File: config.mk
export PLATFORM = ihp-sg13g2
export DESIGN_NAME = brent_kung_adder_pipe
export DESIGN_NICKNAME = d
export VERILOG_FILES = /design/src/rtl/bk_pkg.sv /design/src/rtl/bk_prefix_cell.sv /design/src/rtl/brent_kung_adder_pipe.sv
export SDC_FILE = /design/constraint.sdc
export NUM_CORES = 1
export LEC_CHECK = 0
export BUFFER_PORTS_ARGS = -buffer_cell sg13g2_buf_2
export CORE_ASPECT_RATIO = 0.7
export CORE_UTILIZATION = 55
export DETAILED_ROUTE_END_ITERATION = 10
export PLACE_DENSITY = 0.89
export SETUP_SLACK_MARGIN = 0.3
export SYNTH_ARGS = -nofsm -noshare
export SYNTH_HDL_FRONTEND = slang
export SYNTH_SLANG_ARGS = --single-unit
File: constraint.sdc
create_clock -name clk -period 1.37 [get_ports clk]
set_input_delay 0.274 -clock clk [delete_from_list [all_inputs] [get_ports clk]]
set_output_delay 0.274 -clock clk [all_outputs]
set_load 0.02 [all_outputs]
File: src/rtl/bk_pkg.sv
// Shared Brent-Kung definitions: prefix depth, (G,P) pair type and legal width range.
package bk_pkg;
   localparam int MIN_WIDTH = 4;
   localparam int MAX_WIDTH = 64;

   typedef struct packed {
      logic g;
      logic p;
   } gp_t;

   function automatic int levels(input int width);
      return $clog2(width);
   endfunction
endpackage

File: src/rtl/bk_prefix_cell.sv
// Brent-Kung (G,P) combine: high group absorbs the adjacent lower group.
module bk_prefix_cell (
   input  logic i_gh,
   input  logic i_ph,
   input  logic i_gl,
   input  logic i_pl,
   output logic o_g,
   output logic o_p
);
   assign o_g = i_gh | (i_ph & i_gl);
   assign o_p = i_ph & i_pl;
endmodule

File: src/rtl/brent_kung_adder_pipe.sv
// Pipelined Brent-Kung adder/subtractor with valid/ready flow control.
// Stage 1: bitwise g/p, stage 2: up-sweep, stage 3: down-sweep and sum (optionally registered).
module brent_kung_adder_pipe
   import bk_pkg::*;
#(
   parameter int WIDTH   = 16,
   parameter int REG_OUT = 1
) (
   input  logic             clk,
   input  logic             rst,
   input  logic             in_valid,
   output logic             in_ready,
   input  logic [WIDTH-1:0] a,
   input  logic [WIDTH-1:0] b,
   input  logic             cin,
   input  logic             sub,
   output logic             out_valid,
   input  logic             out_ready,
   output logic [WIDTH-1:0] sum,
   output logic             cout,
   output logic             ovf,
   output logic             zero
);
   localparam int LV = levels(WIDTH);

   if (WIDTH < MIN_WIDTH || WIDTH > MAX_WIDTH || (WIDTH & (WIDTH - 1)) != 0) begin : g_bad_width
      $error("brent_kung_adder_pipe: WIDTH must be a power of two between 4 and 64");
   end

   logic                   w_adv;
   logic                   r_v1;
   logic                   r_v2;
   logic [WIDTH-1:0]       w_b_eff;
   logic [WIDTH-1:0]       r_g1;
   logic [WIDTH-1:0]       r_p1;
   logic                   r_c1;
   gp_t  [WIDTH-1:0]       w_up [0:LV];
   gp_t  [WIDTH-1:0]       r_gp2;
   logic [WIDTH-1:0]       r_p2;
   logic                   r_c2;
   gp_t  [WIDTH-1:0]       w_dn [0:LV-1];
   logic [WIDTH:0]         w_c;
   logic [WIDTH-1:0]       w_sum;
   logic                   w_cout;
   logic                   w_ovf;
   logic                   w_zero;

   assign w_adv    = !out_valid || out_ready;
   assign in_ready = w_adv;
   assign w_b_eff  = sub ? ~b : b;

   always_ff @(posedge clk or posedge rst) begin
      if (rst) begin
         r_v1 <= 1'b0;
         r_v2 <= 1'b0;
      end else if (w_adv) begin
         r_v1 <= in_valid;
         r_v2 <= r_v1;
      end
   end

   always_ff @(posedge clk) begin
      if (w_adv) begin
         r_g1  <= a & w_b_eff;
         r_p1  <= a ^ w_b_eff;
         r_c1  <= sub | cin;
         r_gp2 <= w_up[LV];
         r_p2  <= r_p1;
         r_c2  <= r_c1;
      end
   end

   for (genvar i = 0; i < WIDTH; i++) begin : g_lvl0
      assign w_up[0][i] = {r_g1[i], r_p1[i]};
   end

   for (genvar l = 1; l <= LV; l++) begin : g_up
      for (genvar i = 0; i < WIDTH; i++) begin : g_bit
         if ((i + 1) % (1 << l) == 0) begin : g_cell
            logic w_g, w_p;
            bk_prefix_cell u_cell (
               .i_gh (w_up[l-1][i].g),
               .i_ph (w_up[l-1][i].p),
               .i_gl (w_up[l-1][i-(1 << (l-1))].g),
               .i_pl (w_up[l-1][i-(1 << (l-1))].p),
               .o_g  (w_g),
               .o_p  (w_p)
            );
            assign w_up[l][i] = {w_g, w_p};
         end else begin : g_pass
            assign w_up[l][i] = w_up[l-1][i];
         end
      end
   end

   // Down-sweep fills the gaps between the power-of-two prefixes left by the up-sweep.
   assign w_dn[LV-1] = r_gp2;

   for (genvar l = LV - 1; l >= 1; l--) begin : g_dn
      for (genvar i = 0; i < WIDTH; i++) begin : g_bit
         if (((i + 1) % (1 << l)) == (1 << (l-1)) && (i + 1) > (1 << l)) begin : g_cell
            logic w_g, w_p;
            bk_prefix_cell u_cell (
               .i_gh (w_dn[l][i].g),
               .i_ph (w_dn[l][i].p),
               .i_gl (w_dn[l][i-(1 << (l-1))].g),
               .i_pl (w_dn[l][i-(1 << (l-1))].p),
               .o_g  (w_g),
               .o_p  (w_p)
            );
            assign w_dn[l-1][i] = {w_g, w_p};
         end else begin : g_pass
            assign w_dn[l-1][i] = w_dn[l][i];
         end
      end
   end

   assign w_c[0] = r_c2;
   for (genvar i = 0; i < WIDTH; i++) begin : g_carry
      assign w_c[i+1] = w_dn[0][i].g | (w_dn[0][i].p & r_c2);
   end

   assign w_sum  = r_p2 ^ w_c[WIDTH-1:0];
   assign w_cout = w_c[WIDTH];
   assign w_ovf  = w_c[WIDTH] ^ w_c[WIDTH-1];
   assign w_zero = ~|w_sum;

   if (REG_OUT != 0) begin : g_reg_out
      logic             r_v3;
      logic [WIDTH-1:0] r_sum;
      logic             r_cout;
      logic             r_ovf;
      logic             r_zero;

      always_ff @(posedge clk or posedge rst) begin
         if (rst) begin
            r_v3   <= 1'b0;
            r_sum  <= '0;
            r_cout <= 1'b0;
            r_ovf  <= 1'b0;
            r_zero <= 1'b0;
         end else if (w_adv) begin
            r_v3 <= r_v2;
            if (r_v2) begin
               r_sum  <= w_sum;
               r_cout <= w_cout;
               r_ovf  <= w_ovf;
               r_zero <= w_zero;
            end
         end
      end

      assign out_valid = r_v3;
      assign sum       = r_sum;
      assign cout      = r_cout;
      assign ovf       = r_ovf;
      assign zero      = r_zero;
   end else begin : g_comb_out
      // Gate with valid so the outputs read zero while reset holds the stage empty.
      assign out_valid = r_v2;
      assign sum       = w_sum & {WIDTH{r_v2}};
      assign cout      = w_cout & r_v2;
      assign ovf       = w_ovf & r_v2;
      assign zero      = w_zero & r_v2;
   end
endmodule

After elaboration in Yosys (flattened, before gate mapping)
Index checks and enable logic that the tools add are counted.

word-level totals
  flip-flop bits (word level) = 104
  latch bits = 0
  memory bits (writable) = 0
  ROM bits = 0
  input port bits = 38
  output and inout bits = 21
  word-level logic and storage cells = 166
  memories = 0

cells by class
  $add $sub $neg = 0
  multiply operators = 0
  div/mod/pow operators = 0
  $lt $le $gt $ge = 0
  equality and inequality tests = 0
  shifts and indexed selects = 0
  multiplexer cells = 1
  bitwise operators = 116
  reduce and logical (&&, ||, !) cells = 5

operators by type and width
  cell                 number
  bitwise AND 1 bit    68
  OR 1 bit             43
  XOR 16 bit           2
  bitwise AND 16 bit   1
  2-to-1 mux 16 bit    1
  inverter 16 bit      1
  OR reduction 16 bit  1
  logical NOT 1 bit    2
  AND reduction 2 bit  1
  logical OR 1 bit     1
  XOR 1 bit            1

Logic depth before layout (Yosys ltp)
Gate-level depths: netlist of run 1.

  depth in word-level cells = 10
  mapped depth = 8
  mapped depth without buffers = 7

Cells and area by module
A second synthesis of run 1 with hierarchy kept.

second synthesis, totals
  cells, all modules = 397
  area, all modules = 8360.8 um^2

modules (own cells, without submodules)
  module                 instances  cells an instance  area each (um^2)  sequential area each (um^2)
  brent_kung_adder_pipe  1          345                7794.7            4702.9
  bk_prefix_cell         26         2                  21.8              0.0

Worst setup path before layout of run 1
Ideal clock, no wire load.

  path kind = input -> register
  from = in out_ready
  to = reg g_reg_out.r_zero, in the netlist zero
  setup time = 0.117 ns
  arrival = 1.026 ns
  data required time = 1.253 ns
  slack = 0.227 ns
  stages on the path = 8
  path buffers = 1
  path through = nor2b_1 buf_4 inv_4 nand2_2 or4_1 or4_1 nor3_1 a21o_1

on the way
  word-level cells in the longest chain between the ends = 2

RTL lines
  item                           RTL line                      text
  from (decl)                    brent_kung_adder_pipe.sv:18   input logic out_ready,
  logical OR 1 bit               brent_kung_adder_pipe.sv:48   assign w_adv = !out_valid || out_ready;
  AND reduction 2 bit (no line)  -
  to (signal assigned)           brent_kung_adder_pipe.sv:148  r_zero <= w_zero;
  to (decl)                      brent_kung_adder_pipe.sv:133  logic r_zero;

No other way between the ends.
A chain may end at the register's enable or synchronous reset.

Worst setup path after layout of run 1
  from = reg r_c2
  to = reg g_reg_out.r_zero, in the netlist zero

on the way
  word-level cells in the longest chain between the ends = 5
  elaborated cells between the ends (all ways) = 33
  those cells by class = 31 x bitwise; 2 x reduce/logical

RTL lines
  item                     RTL line                      text
  from (decl)              brent_kung_adder_pipe.sv:40   logic r_c2;
  from (signal assigned)   brent_kung_adder_pipe.sv:69   r_c2 <= r_c1;
  bitwise AND 1 bit        brent_kung_adder_pipe.sv:120  assign w_c[i+1] = w_dn[0][i].g | (w_dn[0][i].p & r_c2);
  OR 1 bit                 brent_kung_adder_pipe.sv:120
  XOR 16 bit (*)           brent_kung_adder_pipe.sv:123  assign w_sum = r_p2 ^ w_c[WIDTH-1:0];
  OR reduction 16 bit (*)  brent_kung_adder_pipe.sv:126  assign w_zero = ~|w_sum;
  logical NOT 1 bit (*)    brent_kung_adder_pipe.sv:126

Every way passes the cells marked *; elsewhere a longest branch is shown, timed or not.

==> impl_metrics.env, run 1 <==
export IMPL_ir_drop_uv=20300
export IMPL_synth_sequential_area_ratio=0.569
export IMPL_criticalPathCategory="flop to flop"
export IMPL_drive_above_1_share=0.192
export IMPL_core_area_sq_mm=0.0143
export IMPL_place_hpwl_mm=10.9
export IMPL_crit_path_max_incr_delay_ps=250
export IMPL_diodes=0
export IMPL_setup_slack_ps=149
export IMPL_avgViaCountPerCell=5.73
export IMPL_path_common_cell="or4_1"
export IMPL_clockBufferDepth=2
export IMPL_syn_inst=438
export IMPL_htreeDepth=4
export IMPL_nFillCells=600
export IMPL_maxSlewViolCount=0
export IMPL_post_route_period_util=0.891
export IMPL_drt_iter0_drc=296
export IMPL_hold_violations=0
export IMPL_stdcell_count=610
export IMPL_tns_ps=0
export IMPL_antenna_found_initial=0
export IMPL_path_depth=6
export IMPL_p_leak_nw=324
export IMPL_numCtsBuffers=17
export IMPL_die_area_sq_mm=0.0250
export IMPL_syn_area_sq_mm=0.00827
export IMPL_layout_common_cells="dfrbpq_1 (93), tiehi (74), buf_2 (69), o21ai_1 (58), a21oi_1 (36)"
export IMPL_fin_util=0.732
export IMPL_hold_depth=3
export IMPL_relSlewSlack=0.904
export IMPL_cts_tree="done"
export IMPL_post_place_cells=579
export IMPL_path_clk_slew_ps=30
export IMPL_nets=650
export IMPL_routed_wirelength_mm=15.1
export IMPL_yosys_warnings=1
export IMPL_start_util=0.576
export IMPL_multi_input_area_sq_mm=0.00320
export IMPL_routedWlPerCell_um=24.8
export IMPL_overflow=0
export IMPL_rsz0062_at_grt="true"
export IMPL_cp_max_fo=8
export IMPL_cp_arrival_ps=1400
export IMPL_via_count=3495
export IMPL_std_cell_rows=26
export IMPL_critPathSlowestCell="dfrbpq_2"
export IMPL_path_buf_inv=0
export IMPL_post_route_min_period_ps=1220
export IMPL_grt_total_usage=0.0811
export IMPL_clock_sinks=96
export IMPL_worst_ep_required_time_ps=1550
export IMPL_power_total_mw=10.4
export IMPL_portBuffers=58
export IMPL_root_buffer="buf_8"
export IMPL_grt_max_degree=17
export IMPL_setup_viol=0
export IMPL_gp_congestion=0.507
export IMPL_crit_path_cell_trace="a21oi_1, xnor2_1, or4_1, or4_1, nor3_2, a21o_1"
export IMPL_boundaryPins=59
export IMPL_drv_fanout=1
export IMPL_firstDrtPassIters=5
export IMPL_final_cell_area_sq_mm=0.0105
export IMPL_area_growth_pct=26.9
export IMPL_nWellTaps=0
export IMPL_end_kind="flop"
export IMPL_fmax_ghz=0.819
export IMPL_drc=0
export IMPL_die_x_um=182
export IMPL_final_common_cell="dfrbpq_1"
export IMPL_synth_cell_types=30
export IMPL_grt_pass1_vias=3635
export IMPL_post_place_ws_ps=52.6
export IMPL_p_per_area_mw_per_mm2=994
export IMPL_maxCapViolations=0
export IMPL_avgSynthCellArea_sq_um=18.9
export IMPL_ys_ff_latch=96
export IMPL_seqCellArea_sq_mm=0.00471
export IMPL_finClkSkew_ps=5.21
export IMPL_grt_pass1_wl_mm=23.3
export IMPL_timing_hold_ws_ps=155
export IMPL_cts_hold_buffers=0
export IMPL_hp_class="primary input to flop"
export IMPL_die_y_um=138
export IMPL_dpl_cell_area_sq_mm=0.00935
export IMPL_clock_latency_ps=290
export IMPL_violations="fanout limit"
export IMPL_r2r_cells=6
export IMPL_start_kind="flop"
export IMPL_critPathTopFamily="simple AND/OR/NAND/NOR gates"
export IMPL_status="finished, violations left"
export IMPL_worstMarginPinSlew_ps=241
export IMPL_antenna_left=0
==> routing by layer <==
metal   up-vias  wire length, um  track usage
Metal1     1841                -            -
Metal2     1564             7500        0.190
Metal3       88             7200        0.140
Metal4        2              415            0
Metal5        -                3            0
==> cell usage after synthesis <==
cell type,n,share of area
a21o_2,1,0.0018
tiehi,1,0.00088
nor3_1,1,0.0011
buf_4,4,0.0070
o21ai_1,58,0.064
a22oi_1,1,0.0013
a21o_1,8,0.012
nor2_1,27,0.024
nand4_1,5,0.0066
a21oi_1,39,0.043
or4_1,3,0.0053
inv_4,1,0.0013
or2_1,4,0.0044
nand2_1,25,0.022
buf_1,13,0.011
inv_1,27,0.018
nor2b_2,1,0.0015
nand2b_1,2,0.0022
buf_8,1,0.0029
xor2_1,19,0.033
dfrbpq_1,96,0.57
nand3_1,22,0.024
and3_1,8,0.012
mux2_1,30,0.066
nor2b_1,1,0.0011
buf_2,6,0.0066
a221oi_1,4,0.0070
xnor2_1,27,0.047
nand2_2,1,0.0013
and2_1,2,0.0022
==> power by group <==
part / internal (mW) / total, mW / switching [mW]
clock network: 1.75 / 2.55 / 0.808
logic: 1.15 / 2.33 / 1.18
registers: 4.99 / 5.54 / 0.548
==> final timing paths <==
kind | from | to | slack [ps]
max in group asynchronous | rst | r_v1 | 730
setup reg to reg | r_c2 | zero | 150
hold reg to reg | r_gp2[9] | r_gp2[9] | 290
hold / removal | a[1] | r_g1[1] | 150
setup / recovery | r_c2 | zero | 150
min in group asynchronous | rst | sum[2] | 330
==> state kept, by name, indices dropped and copies added, names as in the netlist, 16 cells and up <==
register / flops
r_gp2: 24
r_g1: 16
r_p1: 16
r_p2: 16
sum: 16
==> area by class of cell <==
| cell class | count | area share |
|---|---|---|
| multi-input cells | 289 | 0.305 |
| tie cells | 74 | 0.0512 |
| inverters | 28 | 0.0150 |
| repair buffers | 106 | 0.108 |
| clock buffers | 17 | 0.0714 |
| flip-flops and latches | 96 | 0.449 |
==> tightest hold or removal path: cells and delay by family <==
kind | cells | cell delay, ps
AOI/OAI and AO/OA | 1 | 40
and+or+nand+nor | 1 | 40
buffers and inverters | 1 | 60
==> logic make-up (layout without fill, tap and decap cells) <==
logic type / Yosys count / count (layout) / synth area share
AOI/OAI and AO/OA: 111 / 111 / 0.129
xor gates and xnor gates: 46 / 46 / 0.0808
buffers and inverters: 52 / 151 / 0.0470
DFF: 96 / 96 / 0.569
muxes: 30 / 30 / 0.0658
other: 1 / 74 / 0.000878
and+or+nand+nor: 102 / 102 / 0.108
==> what timing repair did <==
item / in CTS / in global routing
endpoints found under the setup margin: 52 / 57
endpoints found under the hold margin: 0 / 0
setup buffers: 9 / 5
resized for setup: 26 / 32
pin swaps: 2 / 6
Power figures use the tool's default switching activity.
==> inputs of run 2 (changes only) <==
--- a/config.mk
+++ b/config.mk
@@ -13,4 +13,5 @@
 export SETUP_SLACK_MARGIN = 0.3
 export SYNTH_ARGS = -nofsm -noshare
 export SYNTH_HDL_FRONTEND = slang
+export SYNTH_HIERARCHICAL = 1
 export SYNTH_SLANG_ARGS = --single-unit
==> run 2 against run 1 <==
- the flow still finishes with violations (fanout limit)
- clock skew up 1.8 ps
- hold slack worse by 0.66 ps
- combinational power rose by 14%
- die area grew 0.89%
- critical path depth is 2 higher
- setup slack about the same
- non-clock buffer count rose by 7
- via count is 6.1% lower
- sequential power down 1%
- flip-flop and latch count unchanged
- sequential share of layout area is 0.67 points lower
- fmax about the same
- critical endpoint unchanged
- largest cell class unchanged
==> impl_metrics.env, run 2 <==
export IMPL_clockBufferDepth=2
export IMPL_htreeDepth=4
export IMPL_syn_area_sq_mm=0.00836
export IMPL_post_route_period_util=0.891
export IMPL_antenna_left=0
export IMPL_nets=621
export IMPL_finClkSkew_ps=7.03
export IMPL_synth_ff_type="dfrbpq_1"
export IMPL_r2r_start="r_gp2[14]"
export IMPL_cp_endpoint="zero"
export IMPL_p_switching_mw=2.58
export IMPL_synth_cell_types=26
export IMPL_start_util=0.579
export IMPL_routed_wirelength_mm=14.7
export IMPL_violations="fanout limit"
export IMPL_cp_max_fo=5
export IMPL_maxCapViolations=0
export IMPL_p_leak_nw=324
export IMPL_std_cell_rows=26
export IMPL_avgViaCountPerCell=5.51
export IMPL_stdcell_count=596
export IMPL_path_clk_slew_ps=30
export IMPL_comb_power_share=0.244
export IMPL_path_common_cell="and2_1"
export IMPL_numCtsBuffers=17
export IMPL_drt_iter0_drc=184
export IMPL_die_area_sq_mm=0.0252
export IMPL_gp_congestion=0.502
export IMPL_hold_violations=0
export IMPL_fin_util=0.738
export IMPL_clock_latency_ps=300
export IMPL_routedWlPerCell_um=24.7
export IMPL_cts_hold_buffers=0
export IMPL_intPower_mw=8.27
export IMPL_area_growth_pct=27.5
export IMPL_overflow=0
export IMPL_grt_total_usage=0.0782
export IMPL_grt_max_degree=17
export IMPL_final_common_cell="dfrbpq_1"
export IMPL_setup_slack_ps=149
export IMPL_yosys_warnings=29
export IMPL_via_count=3281
export IMPL_start_kind="flop"
export IMPL_largest_reg_flops=24
export IMPL_r2r_end="zero"
export IMPL_wl_metal2_mm=7.58
export IMPL_worstMarginPinSlew_ps=217
export IMPL_crit_path_cell_trace="and2_1, and2_1, and2_2, a21oi_2, xnor2_1, nor4_2, nand2_1, o21ai_1"
export IMPL_post_place_ws_ps=131
export IMPL_power_total_mw=10.9
export IMPL_relSlewSlack=0.914
export IMPL_synth_most_common_cell="dfrbpq_1"
export IMPL_cp_arrival_ps=1380
export IMPL_cts_tree="done"
export IMPL_core_area_sq_mm=0.0144
export IMPL_worst_ep_required_time_ps=1530
export IMPL_synth_sequential_area_ratio=0.563
export IMPL_drc=0
export IMPL_routed_wl_metal4_um=338
export IMPL_clock_sinks=96
export IMPL_metal3_length_mm=6.83
export IMPL_grt_pass1_wl_mm=22.4
export IMPL_die_y_um=138
export IMPL_yosysTopAreaCell="dfrbpq_1"
export IMPL_syn_inst=397
export IMPL_avgSynthCellArea_sq_um=21.1
export IMPL_criticalPathCategory="flop to flop"
export IMPL_end_kind="flop"
export IMPL_boundaryPins=59
export IMPL_layout_common_cells="dfrbpq_1 (91), tiehi (74), buf_2 (66), mux2_1 (59), buf_1 (51)"
export IMPL_antenna_found_initial=0
export IMPL_r2r_cells=8
export IMPL_status="finished, violations left"
export IMPL_drv_fanout=1
export IMPL_dpl_cell_area_sq_mm=0.00941
export IMPL_synthTopCellsByArea="dfrbpq_1 (56%), mux2_1 (13%), xnor2_1 (5.4%), a21o_1 (3.9%), a21oi_1 (3.3%)"
export IMPL_yosysTopAreaCellShare=0.563
export IMPL_p_per_area_mw_per_mm2=1020
export IMPL_ys_ff_latch=96
export IMPL_regMostFlops="r_gp2"
export IMPL_hp_class="primary input to flop"
export IMPL_die_x_um=182
export IMPL_switching_share=0.238
export IMPL_root_buffer="buf_8"
export IMPL_place_hpwl_mm=10.6
export IMPL_post_route_min_period_ps=1220
export IMPL_power_frac_seq=0.505
export IMPL_ir_drop_uv=9950
export IMPL_setup_viol=0
export IMPL_portBuffers=58
export IMPL_fmax_ghz=0.819
export IMPL_diodes=0
export IMPL_critPathSlowestCell="dfrbpq_2"
export IMPL_worst_r2r_setup_slack_ps=150
export IMPL_routed_top_layer="Metal4"
export IMPL_rsz0062_at_grt="true"
export IMPL_drive_above_1_share=0.186
export IMPL_tns_ps=0
export IMPL_maxSlewViolCount=0
export IMPL_synth_common_cells="dfrbpq_1 (96), mux2_1 (59), xnor2_1 (31), a21oi_1 (30)"
export IMPL_pwr_share_clk=0.251
export IMPL_crit_path_max_incr_delay_ps=210
export IMPL_firstDrtPassIters=4
export IMPL_grt_pass1_vias=3475
export IMPL_post_place_cells=542
export IMPL_crit_start="r_gp2[14]"
export IMPL_nWellTaps=0
export IMPL_timing_hold_ws_ps=154
export IMPL_final_cell_area_sq_mm=0.0107
## run 2: cell count changes in the layout (fill, tap and decap cells not counted), moves of 4 or more
| cell | delta |
|---|---|
| and3_1 | -8 |
| a21oi_1 | -9 |
| nor2_1 | -10 |
| mux2_1 | +29 |
| xnor2_1 | +4 |
| a21o_1 | +19 |
| or2_1 | -4 |
| nand2_1 | -17 |
| and2_1 | +23 |
| o21ai_1 | -36 |
| inv_1 | -8 |
| buf_1 | +30 |
| nand3_1 | -5 |
| nand4_1 | -5 |
## run 2: how the worst min path moves through the flow
| stage | start | to | slack (ps) | depth (start not counted) |
|---|---|---|---|---|
| 6_report | a[5] | r_g1[5] | 150 | 3 |
| 3_3_place_gp | cout | cout | 280 | 2 |
| 3_5_place_dp | zero | zero | 280 | 2 |
| 2_1_floorplan | r_v2 | out_valid | 270 | 1 |
| 4_1_cts | a[1] | r_g1[1] | 140 | 3 |
| 5_1_grt | a[5] | r_g1[5] | 130 | 3 |
## run 2: power by group through the flow
stage | Combinational, mW | Clock (mW) | Sequential [mW]
3_5_place_dp | 2.29 | 0 | 5.50
2_1_floorplan | 1.59 | 0 | 5.50
3_3_place_gp | 2.22 | 0 | 5.47
4_1_cts | 2.44 | 2.76 | 5.47
6_report | 2.65 | 2.73 | 5.48
5_1_grt | 2.88 | 2.88 | 5.58
## run 2: kinds of logic after synthesis
| group | Yosys count | synth area share |
|---|---|---|
| buf+inv | 38 | 0.0434 |
| xor+xnor | 48 | 0.0833 |
| flops | 96 | 0.563 |
| mux | 60 | 0.130 |
| simple gates | 73 | 0.0783 |
| compound gates | 81 | 0.101 |
| other cells | 1 | 0.000868 |
## run 2: what timing repair did
| action | 4_1_cts | 5_1_grt |
|---|---|---|
| gates cloned | 0 | 0 |
| pin swaps | 15 | 12 |
| gates resized for setup | 12 | 28 |
| setup endpoints to repair | 4 | 62 |
| setup buffers | 14 | 8 |
## run 2: worst max-delay path, delay by kind of cell, from the launching register on
family           cells  cell delay, ps
flip-flops           1             210
XOR/XNOR             1             110
AO/OA/AOI/OAI        2             190
AND/OR/NAND/NOR      5             580
## run 2: layer usage
layer | vias to the layer above | track usage
Metal5 | - | 0
Metal2 | 1478 | 0.188
Metal1 | 1747 | -
Metal3 | 56 | 0.131
Metal4 | 0 | 0
## run 2: cell type report
| type | count | area (sq um) |
|---|---|---|
| flip-flops and latches | 96 | 4710 |
| fillers | 582 | 3780 |
| multi-input cells | 262 | 3320 |
| repair buffers | 113 | 1130 |
| clock buffers | 32 | 858 |
| tie cells | 74 | 537 |
| inverters | 19 | 103 |
